--- config.mk ---
export PLATFORM = ihp-sg13g2
export DESIGN_NAME = id_ex_operand_stage
export DESIGN_NICKNAME = d
export VERILOG_FILES = /design/src/rtl/mips_pkg.sv /design/src/rtl/id_ex_operand_stage_fwd_mux.sv /design/src/rtl/id_ex_operand_stage.sv
export SDC_FILE = /design/constraint.sdc
export NUM_CORES = 1
export LEC_CHECK = 0
export BUFFER_PORTS_ARGS = -buffer_cell sg13g2_buf_2
export CAP_MARGIN = 20
export CORE_UTILIZATION = 30
export CTS_CLUSTER_SIZE = 7
export DETAILED_ROUTE_END_ITERATION = 8
export GPL_ROUTABILITY_DRIVEN = 0
export REMOVE_ABC_BUFFERS = 1
export SLEW_MARGIN = 25
export SYNTH_ARGS = -nofsm -noshare
export SYNTH_HDL_FRONTEND = slang
export SYNTH_SLANG_ARGS = --single-unit
--- constraint.sdc ---
create_clock -name clk -period 2.65 [get_ports clk]
set_input_delay 0.795 -clock clk [delete_from_list [all_inputs] [get_ports clk]]
set_output_delay 0.795 -clock clk [all_outputs]
set_load 0.02 [all_outputs]
--- src/rtl/mips_pkg.sv ---
// Shared MIPS pipeline definitions: datapath widths, ALU opcodes and the
// ID/EX control bundle with its bubble value.
package mips_pkg;

    localparam int MIPS_DATA_W = 32;
    localparam int MIPS_REG_AW = 5;

    localparam logic [3:0] ALU_AND = 4'b0000;
    localparam logic [3:0] ALU_OR  = 4'b0001;
    localparam logic [3:0] ALU_ADD = 4'b0010;
    localparam logic [3:0] ALU_SUB = 4'b0110;
    localparam logic [3:0] ALU_SLT = 4'b0111;
    localparam logic [3:0] ALU_NOR = 4'b1100;

    typedef struct packed {
        logic       reg_write;
        logic       mem_read;
        logic       mem_write;
        logic       mem_to_reg;
        logic       alu_src;
        logic [3:0] alu_ctrl;
    } ctrl_t;

    // A bubble writes nothing and presents AND to the ALU.
    localparam ctrl_t CTRL_BUBBLE = '0;

endpackage

--- src/rtl/id_ex_operand_stage_fwd_mux.sv ---
// Operand forwarding select for one source register; EX/MEM wins over MEM/WB
// and $0 is never forwarded.
module fwd_mux #(
    parameter int DATA_W = 32,
    parameter int REG_AW = 5
) (
    input  logic [REG_AW-1:0] src_reg_i,
    input  logic [DATA_W-1:0] rf_data_i,
    input  logic              exmem_reg_write_i,
    input  logic [REG_AW-1:0] exmem_rd_i,
    input  logic [DATA_W-1:0] exmem_result_i,
    input  logic              memwb_reg_write_i,
    input  logic [REG_AW-1:0] memwb_rd_i,
    input  logic [DATA_W-1:0] memwb_result_i,
    output logic [DATA_W-1:0] fwd_data_o
);

    logic exmem_hit;
    logic memwb_hit;

    assign exmem_hit = exmem_reg_write_i && (exmem_rd_i != '0) && (exmem_rd_i == src_reg_i);
    assign memwb_hit = memwb_reg_write_i && (memwb_rd_i != '0) && (memwb_rd_i == src_reg_i);

    always_comb begin
        fwd_data_o = rf_data_i;
        if (exmem_hit) begin
            fwd_data_o = exmem_result_i;
        end else if (memwb_hit) begin
            fwd_data_o = memwb_result_i;
        end
    end

endmodule

--- src/rtl/id_ex_operand_stage.sv ---
// ID/EX pipeline register feeding the ALU: captures decoded operands, resolves
// forwarding and ALUSrc, and inserts a one-cycle bubble on a load-use hazard.
module id_ex_operand_stage
    import mips_pkg::*;
#(
    parameter int DATA_W = MIPS_DATA_W,
    parameter int REG_AW = MIPS_REG_AW
) (
    input  logic              clk,
    input  logic              reset,
    input  logic              id_valid,
    input  logic [DATA_W-1:0] id_rs_data,
    input  logic [DATA_W-1:0] id_rt_data,
    input  logic [DATA_W-1:0] id_imm,
    input  logic [REG_AW-1:0] id_rs,
    input  logic [REG_AW-1:0] id_rt,
    input  logic [REG_AW-1:0] id_rd,
    input  logic              id_uses_rt,
    input  logic [3:0]        id_alu_ctrl,
    input  logic              id_alu_src,
    input  logic              id_reg_dst,
    input  logic              id_reg_write,
    input  logic              id_mem_read,
    input  logic              id_mem_write,
    input  logic              id_mem_to_reg,
    input  logic              stall,
    input  logic              flush,
    input  logic              exmem_reg_write,
    input  logic [REG_AW-1:0] exmem_rd,
    input  logic [DATA_W-1:0] exmem_result,
    input  logic              memwb_reg_write,
    input  logic [REG_AW-1:0] memwb_rd,
    input  logic [DATA_W-1:0] memwb_result,
    output logic              load_use_hazard,
    output logic              ex_valid,
    output logic [DATA_W-1:0] Read_Data_1,
    output logic [DATA_W-1:0] Alu_Src_Output,
    output logic [3:0]        ALUctrl,
    output logic [DATA_W-1:0] ex_store_data,
    output logic [REG_AW-1:0] ex_dest,
    output logic              ex_reg_write,
    output logic              ex_mem_read,
    output logic              ex_mem_write,
    output logic              ex_mem_to_reg
);

    logic              valid_q,   valid_d;
    ctrl_t             ctrl_q,    ctrl_d;
    logic [REG_AW-1:0] rs_q,      rs_d;
    logic [REG_AW-1:0] rt_q,      rt_d;
    logic [REG_AW-1:0] dest_q,    dest_d;
    logic [DATA_W-1:0] rs_data_q, rs_data_d;
    logic [DATA_W-1:0] rt_data_q, rt_data_d;
    logic [DATA_W-1:0] imm_q,     imm_d;
    logic [DATA_W-1:0] fwd_rs;
    logic [DATA_W-1:0] fwd_rt;

    // Only a live load in EX can stall the consumer in ID; stall does not mask it.
    assign load_use_hazard = valid_q && ctrl_q.mem_read && (dest_q != '0) && id_valid &&
                             ((dest_q == id_rs) || (id_uses_rt && (dest_q == id_rt)));

    always_comb begin
        valid_d   = valid_q;
        ctrl_d    = ctrl_q;
        rs_d      = rs_q;
        rt_d      = rt_q;
        dest_d    = dest_q;
        rs_data_d = rs_data_q;
        rt_data_d = rt_data_q;
        imm_d     = imm_q;
        if (flush || (!stall && load_use_hazard)) begin
            valid_d   = 1'b0;
            ctrl_d    = CTRL_BUBBLE;
            rs_d      = '0;
            rt_d      = '0;
            dest_d    = '0;
            rs_data_d = '0;
            rt_data_d = '0;
            imm_d     = '0;
        end else if (!stall) begin
            valid_d           = id_valid;
            ctrl_d.reg_write  = id_reg_write  && id_valid;
            ctrl_d.mem_read   = id_mem_read   && id_valid;
            ctrl_d.mem_write  = id_mem_write  && id_valid;
            ctrl_d.mem_to_reg = id_mem_to_reg && id_valid;
            ctrl_d.alu_src    = id_alu_src;
            ctrl_d.alu_ctrl   = id_alu_ctrl;
            rs_d              = id_rs;
            rt_d              = id_rt;
            dest_d            = id_reg_dst ? id_rd : id_rt;
            rs_data_d         = id_rs_data;
            rt_data_d         = id_rt_data;
            imm_d             = id_imm;
        end
    end

    always_ff @(posedge clk) begin
        if (reset) begin
            valid_q   <= 1'b0;
            ctrl_q    <= CTRL_BUBBLE;
            rs_q      <= '0;
            rt_q      <= '0;
            dest_q    <= '0;
            rs_data_q <= '0;
            rt_data_q <= '0;
            imm_q     <= '0;
        end else begin
            valid_q   <= valid_d;
            ctrl_q    <= ctrl_d;
            rs_q      <= rs_d;
            rt_q      <= rt_d;
            dest_q    <= dest_d;
            rs_data_q <= rs_data_d;
            rt_data_q <= rt_data_d;
            imm_q     <= imm_d;
        end
    end

    fwd_mux #(.DATA_W(DATA_W), .REG_AW(REG_AW)) u_fwd_rs (
        .src_reg_i        (rs_q),
        .rf_data_i        (rs_data_q),
        .exmem_reg_write_i(exmem_reg_write),
        .exmem_rd_i       (exmem_rd),
        .exmem_result_i   (exmem_result),
        .memwb_reg_write_i(memwb_reg_write),
        .memwb_rd_i       (memwb_rd),
        .memwb_result_i   (memwb_result),
        .fwd_data_o       (fwd_rs)
    );

    fwd_mux #(.DATA_W(DATA_W), .REG_AW(REG_AW)) u_fwd_rt (
        .src_reg_i        (rt_q),
        .rf_data_i        (rt_data_q),
        .exmem_reg_write_i(exmem_reg_write),
        .exmem_rd_i       (exmem_rd),
        .exmem_result_i   (exmem_result),
        .memwb_reg_write_i(memwb_reg_write),
        .memwb_rd_i       (memwb_rd),
        .memwb_result_i   (memwb_result),
        .fwd_data_o       (fwd_rt)
    );

    assign ex_valid       = valid_q;
    assign Read_Data_1    = fwd_rs;
    assign ex_store_data  = fwd_rt;
    assign Alu_Src_Output = ctrl_q.alu_src ? imm_q : fwd_rt;
    assign ALUctrl        = ctrl_q.alu_ctrl;
    assign ex_dest        = dest_q;
    assign ex_reg_write   = ctrl_q.reg_write;
    assign ex_mem_read    = ctrl_q.mem_read;
    assign ex_mem_write   = ctrl_q.mem_write;
    assign ex_mem_to_reg  = ctrl_q.mem_to_reg;

endmodule

==> results.md, run 1 <==
* Largest regs: imm_q x32, rs_data_q x32, rt_data_q x32
* CTS buffer count at 49
* Final Net Count at 1724
* Slew @ Worst Pin at 0.255 ns
* First-pass DRT Iterations at 7
* Highest clock rate at 356 MHz
* Max stage delay on crit path at 0.19 ns
* Ys flop type: dfrbpq_1
* # H-tree levels at 5
* # DRC at 0
* Synth top area share at 42.8%
* Post-synthesis sequential area ratio at 42.8%
* WL per Instance at 28.4 um
* DR vias/cell at 5.30
* Min-Delay Path Depth at 2
* CORE AREA at 45400 um^2
* Leak pwr at 1690 nW
* Max Cap Violations at 0
* # diodes at 0
* Switching Share at 18.6%
* Total grt overflow at 0
* Psw at 1.06 mW
* Min-Delay Path Class: flip-flop to flip-flop
* CP Cell Sequence: buf_16 > nor4_2 > a221oi_1 > buf_2 > and2_2 > buf_16 > buf_16 > a221oi_1 > buf_1 > a21oi_2 > buf_8
* Syn. warnings at 1
* Sequential share of power at 45.0%
* Register bit count reported by yosys at 121
* Hpwl dp at 34500 um
* Relative slew slack at 89.8%
* Largest net degree at the start of global routing at 17
* CP max FO at 8
* Total Routing Usage GR at 8.92%
* Layout area overhead at 53.3%
* Place WS at -0.311 ns
* First-pass GRT wire length at 62900 um
* Initial DRC count at 423
* Cell taking the most area after synthesis: dfrbpq_1
* Antenna violations before repair at 0
* Vias in the first global route at 8532
* Die Y at 250 um
* Final wirelength at 43300 um
* Clk network pwr share at 44.3%
* Max-fanout violation count at 1
* Routed vias at 8091
* Top cells by count, synth: 186 x o21ai_1, 180 x inv_1, 161 x nand2_1
* Final hold vios at 0
* Max VDD drop at 4.78 mV
* Initial Utilization at 30.5%
* Worst path arrival time at 2.01 ns
* Slowest cell on crit path: a221oi_1
* CP required at 1.86 ns
* Crit path capture type: primary output
* Max Slew Vio Count at 0
* Failing checks: max-fanout violations, negative setup slack
* Final setup vio count at 96
* Hold_buf cts at 0
* N_taps at 0
* Power Density at 269 nW/um^2
* Share of post-route cells with drive strength above 1 at 30.7%
* Wire length on Metal2 at 22500 um
* Status: finished, violations left
* Metal4 wire len at 1620 um
* R2R depth at 8
* TritonCTS clock tree: done
* Distinct cell type count after synthesis at 29
* Clock skew at 0.00570 ns
* Die width at 250 um
* Post-Syn Area at 13900 um^2
* Crit path time final at 2.81 ns
* Area contributors post-synth: dfrbpq_1 43%, o21ai_1 12%, nand2_1 8.4%
* CP dominant cell by count: buf_16
* Setup WS post-layout at -0.159 ns
* Metal3 WL at 19200 um
* Startpoint Class: primary input
* RSZ-0062 raised after global routing: yes
* Mapped Cells at 950
* Die ar. at 62500 um^2
* Fin crit share at 106%
* ANT nets after route at 0
* Clock transition at the registers of the reported paths at 0.02 ns
* Root Buffer: buf_8
* Later-pin clock latency in the skew report at 0.36 ns
* CTS sink count at 121
* Setup TNS at -9.53 ns
* Most frequent cell after synthesis: o21ai_1
* I/O Pins at 314
* Logic pwr share at 10.7%
* CP Class: primary input to primary output
* PortBufs at 313
* CTS max path bufs at 3
* Cell-internal power at 4.65 mW
* Rows at 56
* Synth Area per Inst at 14.6 um^2
## metrics by stage
step | util, % | hold slack [ns] | power (mW) | instance area [um^2] | cells
after CTS | 46.0 | 0.283 | 5.72 | 20900 | 1511
after global routing | 46.8 | 0.294 | 5.89 | 21300 | 1526
after detailed placement | 39.7 | 0.276 | 3.11 | 18000 | 1438
final | 46.8 | 0.281 | 5.71 | 21300 | 1526
after floorplan | - | 0.263 | 2.82 | 13600 | 994
after global placement | 39.7 | 0.272 | 3.10 | 18000 | 1438
## layout make-up
| class | count | area [um^2] |
|---|---|---|
| fillers | 2724 | 24200 |
| repair buffers | 476 | 5940 |
| inverters | 180 | 980 |
| tie cells | 121 | 878 |
| multi-input cells | 572 | 5990 |
| clock buffers | 49 | 1500 |
| clock inverters | 7 | 38.1 |
| flip-flops and latches | 121 | 5930 |
## cell families after synthesis
| family | count (synthesis) | synth area share [%] |
|---|---|---|
| AOI/OAI and AO/OA | 291 | 20.4 |
| other | 1 | 0.0523 |
| and+or+nand+nor | 190 | 10.6 |
| DFF | 121 | 42.8 |
| muxes | 64 | 8.37 |
| xor gates and xnor gates | 27 | 2.83 |
| buffers and inverters | 256 | 15.0 |
## per-layer routing
metal   share of wire (%)  GRT usage (%)
Metal2                 52           21.4
Metal3                 44           14.5
Metal4                3.7          0.522
Metal5                  0              0
## cell usage in the layout (no fill, tap or decap)
master,instances
o21ai_1,186
and2_2,2
buf_16,39
buf_4,7
nand2b_1,1
buf_1,85
nor4_1,2
a21oi_2,22
buf_8,95
xnor2_1,8
buf_2,299
mux2_1,64
and3_1,1
a21oi_1,47
nor2_1,7
nor3_1,4
and4_1,1
inv_1,187
nand2_2,1
dfrbpq_1,121
nand4_1,2
and2_1,1
a221oi_1,35
nand2_1,161
xor2_1,19
or2_1,3
nor4_2,3
a22oi_1,1
tiehi,121
and4_2,1
## what timing repair did
item                       in CTS  in global routing
setup endpoints to repair      96                 96
setup buffers                  18                 17
pin swaps                      52                 38
gates resized for setup        98                 34
## worst max-delay path, delay by kind of cell
| family | cells | cell delay (ns) |
|---|---|---|
| AOI/OAI and AO/OA | 3 | 0.35 |
| buffers and inverters | 6 | 0.57 |
| and+or+nand+nor | 2 | 0.30 |
## worst paths after layout
path                                    from               end  slack, ns
worst min-delay path            rt_data_q[2]      rt_data_q[2]       0.28
worst max-delay path             memwb_rd[3]  ex_store_data[4]      -0.16
worst min register to register  rt_data_q[2]      rt_data_q[2]       0.28
worst max register to register    ex_dest[3]     rs_data_q[30]       1.05
## power groups by stage
stage | sequential (mW) | combinational (mW) | clock (mW)
2_1_floorplan | 2.58 | 0.235 | 0
5_1_grt | 2.57 | 0.665 | 2.65
6_report | 2.57 | 0.614 | 2.53
4_1_cts | 2.57 | 0.592 | 2.56
3_5_place_dp | 2.59 | 0.519 | 0
3_3_place_gp | 2.59 | 0.511 | 0
No activity file was read; power rests on OpenSTA's default activity.
==> run 2, diff against run 1 <==
--- a/config.mk
+++ b/config.mk
@@ -5,6 +5,7 @@
 export SDC_FILE = /design/constraint.sdc
 export NUM_CORES = 1
 export LEC_CHECK = 0
+export ABC_AREA = 1
 export BUFFER_PORTS_ARGS = -buffer_cell sg13g2_buf_2
 export CAP_MARGIN = 20
 export CORE_UTILIZATION = 30
==> run 2 against run 1 <==
The flow still finishes with violations (max-fanout violations, negative setup slack). Largest cell class unchanged. Critical path type unchanged. Critical path depth increased by 2. Combinational power is 12% higher. Synthesized cell count increased by 11%. Critical endpoint is now Read_Data_1[0]. Clock power is essentially flat. Highest routed layer is now Metal5. Cell count grew 5.4%.
==> results.md, run 2 <==
* Top cells by count, synth: 154 x nor2_1, 140 x nand2_1, 121 x dfrbpq_1
* Synth top area share at 41.7%
* Slowest cell on crit path: nand2_2
* Max Cap Violations at 0
* Die width at 253 um
* # H-tree levels at 5
* Hpwl dp at 33800 um
* Power Density at 273 nW/um^2
* Antenna violations before repair at 0
* Distinct cell type count after synthesis at 25
* Die Y at 253 um
* Total Routing Usage GR at 8.37%
* Post-synthesis sequential area ratio at 41.7%
* Vias in the first global route at 8808
* Crit path time final at 2.77 ns
* Crit path capture type: primary output
* Synth Area per Inst at 13.5 um^2
* First-pass GRT wire length at 61800 um
* CP max FO at 5
* Non-Filler Instances at 1608
* Highest clock rate at 361 MHz
* Worst path arrival time at 1.97 ns
* Switching Share at 19.1%
* Area contributors post-synth: dfrbpq_1 42%, nor2_1 7.9%, nand2_1 7.1%
* Fin util at 45.5%
* Final Net Count at 1806
* Crit path launch: memwb_rd[2]
* Clk network pwr share at 43.6%
* Sequential share of power at 44.6%
* Startpoint Class: primary input
* Ys flop type: dfrbpq_1
* Max-fanout violation count at 1
* # placed instances at 1539
* RSZ-0062 raised after global routing: yes
* Area of placed instances at 18500 um^2
* Status: finished, violations left
* Share of post-route cells with drive strength above 1 at 31.5%
* Max VDD drop at 4.93 mV
* Max stage delay on crit path at 0.14 ns
* Reg2reg start: ex_dest[2]
* I/O Pins at 314
* Initial DRC count at 458
* Fin crit share at 104%
* Final hold vios at 0
* # DRC at 0
* Root Buffer: buf_8
* TritonCTS clock tree: done
* Cell-internal power at 4.70 mW
* Power Total at 5.81 mW
* RR Endpoint: rs_data_q[4]
* Slew @ Worst Pin at 0.264 ns
* Routed vias at 8295
* Total grt overflow at 0
* # diodes at 0
* Layout area overhead at 49.7%
* Max Slew Vio Count at 0
* R2R setup slack at 1.19 ns
* Most common cell after layout, fill and taps aside: buf_2
* WL per Instance at 25.9 um
* Rows at 57
* DR vias/cell at 5.16
* CTS max path bufs at 3
* Min-Delay Path Depth at 2
* Crit path buf inv count at 6
* Fin Hold WS at 0.321 ns
* Die ar. at 63900 um^2
* Initial Utilization at 30.4%
* Later-pin clock latency in the skew report at 0.37 ns
* ANT nets after route at 0
* Syn. warnings at 1
* Final wirelength at 41700 um
* Clock transition at the registers of the reported paths at 0.02 ns
* Failing checks: max-fanout violations, negative setup slack
* CTS sink count at 121
* Clock skew at 0.00431 ns
* Largest regs: imm_q x32, rs_data_q x32, rt_data_q x32
* CORE AREA at 46800 um^2
* Post-Syn Area at 14200 um^2
* Min-Delay Path Class: flip-flop to flip-flop
* PortBufs at 313
* Setup WS post-layout at -0.119 ns
* CTS buffer count at 49
* Relative slew slack at 89.5%
* R2R depth at 10
* CP Class: primary input to primary output
* Design area at 21300 um^2
* Leak pwr at 1750 nW
* First-pass DRT Iterations at 4
* Min-delay src: imm_q[23]
* Logic pwr share at 11.8%
* Cell taking the most area after synthesis: dfrbpq_1
* N_taps at 0
* Commonest cells after routing, fill and taps aside: 313 x buf_2, 150 x nor2_1, 131 x nand2_1
* Psw at 1.11 mW
* CP required at 1.86 ns
* Final setup vio count at 88
* Most frequent cell after synthesis: nor2_1
* Mapped Cells at 1056
* Register bit count reported by yosys at 121
* Largest net degree at the start of global routing at 17
* Top delay family on crit path: buffers and inverters
* CP Cell Sequence: buf_16 > buf_8 > xnor2_1 > nand2_1 > nor3_2 > nand2_2 > buf_8 > buf_16 > buf_4 > nor2b_1 > nor2_1 > a22oi_1 > buf_2
* Hold EP: imm_q[23]
## run 2: power by group through the flow
stage                     Clock [mW]  Combinational (mW)  Sequential (mW)
final                           2.53               0.685             2.60
after global placement             0               0.611             2.61
after CTS                       2.56               0.645             2.60
after floorplan                    0               0.353             2.61
after detailed placement           0               0.619             2.61
after global routing            2.67               0.748             2.60
## run 2: worst min-delay path, cell delays in order, from the launching register on
cell and delay, ns:
dfrbpq_1 0.18, o21ai_1 0.08, nor2_1 0.03
## run 2: through the flow
stage | worst slack [ns] | TNS, ns
floorplan | -1.82 | -307.08
global placement | -0.163 | -7.28
detailed placement | -0.306 | -9.69
CTS | -0.0661 | -1.58
global route | -0.193 | -12.95
finish | -0.119 | -3.54
## run 2: layout make-up
type	instances	area (um^2)
multi-input cells	809	7280
tie cells	121	878
fillers	2918	25500
clock inverters	7	38.1
clock buffers	49	1500
repair buffers	459	5440
flip-flops and latches	121	5930
inverters	42	249
## run 2: how the worst max path moves through the flow
stage / endpoint / slack (ns) / cells after the start
after global placement: Read_Data_1[2] / -0.16 / 12
after global routing: Alu_Src_Output[22] / -0.19 / 12
after CTS: Read_Data_1[15] / -0.07 / 13
final: Read_Data_1[0] / -0.12 / 13
after floorplan: ALUctrl[0] / -1.82 / 4
after detailed placement: Read_Data_1[27] / -0.31 / 13
## run 2: logic make-up (layout without fill, tap and decap cells)
group | after synthesis | in the layout | share of synthesized area [%]
compound gates | 159 | 159 | 10.6
mux | 4 | 4 | 0.510
buf+inv | 125 | 557 | 8.16
simple gates | 617 | 617 | 36.1
flops | 121 | 121 | 41.7
xor+xnor | 29 | 29 | 2.96
other cells | 1 | 121 | 0.0510
## run 2: per-layer routing
layer | global-route usage (%) | share of wire, % | routed length (um)
Metal4 | 0.0878 | 2.4 | 987
Metal5 | 0 | 0.029 | 12
Metal2 | 19.7 | 52 | 21600
Metal3 | 14.2 | 46 | 19100
## run 2: timing repair
action,in CTS,in global routing
pin swaps,17,24
endpoints found under the setup margin,87,96
endpoints found under the hold margin,0,0
resized for setup,57,70
setup buffers,9,7
hold buffers,0,0
==> run 3, diff against run 2 <==
--- a/config.mk
+++ b/config.mk
@@ -7,11 +7,11 @@
 export LEC_CHECK = 0
 export ABC_AREA = 1
 export BUFFER_PORTS_ARGS = -buffer_cell sg13g2_buf_2
-export CAP_MARGIN = 20
-export CORE_UTILIZATION = 30
+export CORE_UTILIZATION = 52
 export CTS_CLUSTER_SIZE = 7
 export DETAILED_ROUTE_END_ITERATION = 8
 export GPL_ROUTABILITY_DRIVEN = 0
+export PLACE_DENSITY = 0.83
 export REMOVE_ABC_BUFFERS = 1
 export SLEW_MARGIN = 25
 export SYNTH_ARGS = -nofsm -noshare
==> run 3 against run 2 <==
The run still ends with max-fanout violations, negative setup slack unresolved. Critical endpoint is now ex_store_data[1]. Setup slack got worse by 0.00082 ns. Non-clock buffer count down 7. Sequential power is essentially flat. Maximum frequency barely moved. Sequential share of layout area about the same. Final area about the same. Power fell by 0.42%. Count of clock-buffer cells in the layout stayed put.
==> results.md, run 3 (synthesis results as in run 2) <==
* Rows at 43
* Wire length on Metal2 at 21100 um
* Total grt overflow at 0
* Metal3 WL at 17400 um
* Hold EP: rs_data_q[8]
* Clock skew at 0.00504 ns
* CP required at 1.86 ns
* Most common cell after layout, fill and taps aside: buf_2
* Min-Delay Path Class: flip-flop to flip-flop
* Max VDD drop at 6.27 mV
* Metal2 usage at 31.1%
* RR Endpoint: ALUctrl[3]
* Max Cap Violations at 0
* Metal4 wire len at 2380 um
* CORE AREA at 26800 um^2
* Largest net degree at the start of global routing at 17
* Clock transition at the registers of the reported paths at 0.02 ns
* Die ar. at 40200 um^2
* First-pass DRT Iterations at 5
* Hpwl dp at 31200 um
* CP Class: primary input to primary output
* Slew @ Worst Pin at 0.271 ns
* Later-pin clock latency in the skew report at 0.37 ns
* Crit path capture type: primary output
* PortBufs at 313
* Highest clock rate at 361 MHz
* N_taps at 0
* Root Buffer: buf_8
* Reg2reg start: ex_dest[2]
* TritonCTS clock tree: done
* Antenna violations before repair at 0
* Vias in the first global route at 8588
* Final Net Count at 1799
* Non-Filler Instances at 1601
* ANT nets after route at 0
* Largest regs: imm_q x32, rs_data_q x32, rt_data_q x32
* Initial DRC count at 512
* Max-fanout violation count at 1
* Die width at 200 um
* CTS buffer count at 49
* Min-Delay Path Depth at 2
* Total Routing Usage GR at 12.6%
* Setup WS post-layout at -0.120 ns
* Routed vias at 8694
* RSZ-0062 raised after global routing: yes
* Worst path arrival time at 1.97 ns
* Initial Utilization at 53.0%
* Share of post-route cells with drive strength above 1 at 32.6%
* GR Util Metal3 at 20.1%
* I/O Pins at 314
* Commonest cells after routing, fill and taps aside: 302 x buf_2, 136 x nand2_1, 125 x nor2_1
* Startpoint Class: primary input
* Crit path time final at 2.77 ns
* # H-tree levels at 5
* GR peak layer: Metal2
* Relative slew slack at 89.2%
* Final wirelength at 40900 um
* First-pass GRT wire length at 57700 um
* R2R depth at 10
* WL per Instance at 25.6 um
* Die Y at 200 um
* Failing checks: max-fanout violations, negative setup slack
* # diodes at 0
* CP max FO at 7
* # DRC at 0
* Final hold vios at 0
* # placed instances at 1538
* Fin crit share at 105%
* Power Density at 272 nW/um^2
* CTS sink count at 121
* Min-delay src: rs_data_q[8]
* Max Slew Vio Count at 0
* Final setup vio count at 77
* Fin util at 79.4%
* CTS max path bufs at 3
* R2R setup slack at 1.04 ns
* GR Util Metal4 at 0.355%
* DR vias/cell at 5.43
* Status: finished, violations left
* Leak pwr at 552 nW
* Layout area overhead at 49.8%
-- run 3: changes by cell type in the layout (fill, tap and decap cells not counted), sizes merged --
| cell | delta |
|---|---|
| buf | -7 |
-- run 3: where the power goes --
group | internal (mW) | switching, mW | total (mW)
Sequential | 2.56 | 0.0342 | 2.60
Combinational | 0.345 | 0.348 | 0.693
Clock | 1.79 | 0.706 | 2.50
-- run 3: how the worst max path moves through the flow --
stage / end / slack [ns] / startpoint
finish: ex_store_data[1] / -0.12 / memwb_rd[4]
global route: Alu_Src_Output[15] / -0.18 / memwb_rd[4]
CTS: Alu_Src_Output[26] / 0.004 / exmem_rd[2]
detailed placement: Alu_Src_Output[27] / -0.20 / exmem_rd[0]
global placement: Alu_Src_Output[8] / -0.02 / memwb_rd[2]
floorplan: ALUctrl[0] / -1.82 / stall
-- run 3: routing by layer --
layer / vias up / share of wire, %
Metal1: 4480 / -
Metal2: 3876 / 52
Metal3: 338 / 43
Metal4: 0 / 5.8
Metal5: - / 0
-- run 3: repair_timing --
item | CTS | global route
hold buffers | 0 | 0
resized for setup | 16 | 132
pin swaps | 2 | 38
setup endpoints to repair | 72 | 96
setup buffers | 1 | 6
-- run 3: worst max-delay path, cell delays in order --
cell	delay, ns
buf_8	0.06
xnor2_1	0.12
nand3_1	0.13
nor2b_2	0.16
nand2_2	0.09
buf_8	0.11
buf_8	0.09
nand2_2	0.03
nand3_1	0.13
and2_1	0.14
buf_2	0.11
-- run 3: cell type report --
type	count	area, um^2
multi-input cells	809	7390
flip-flops and latches	121	5930
fillers	1091	5520
repair buffers	452	5340
clock buffers	49	1500
tie cells	121	878
inverters	42	241
clock inverters	7	38.1
-- run 3: metrics by stage --
step / setup slack [ns] / cell area (um^2) / setup TNS [ns] / total power [mW] / hold WS, ns
6_report: -0.120 / 21300 / -2.75 / 5.79 / 0.319
4_1_cts: 0.00407 / 20100 / 0 / 5.73 / 0.321
2_1_floorplan: -1.82 / 14200 / -307.08 / 2.96 / 0.302
3_5_place_dp: -0.201 / 18400 / -7.50 / 3.22 / 0.315
5_1_grt: -0.179 / 21300 / -10.97 / 5.97 / 0.333
3_3_place_gp: -0.0170 / 18400 / -0.0297 / 3.21 / 0.311
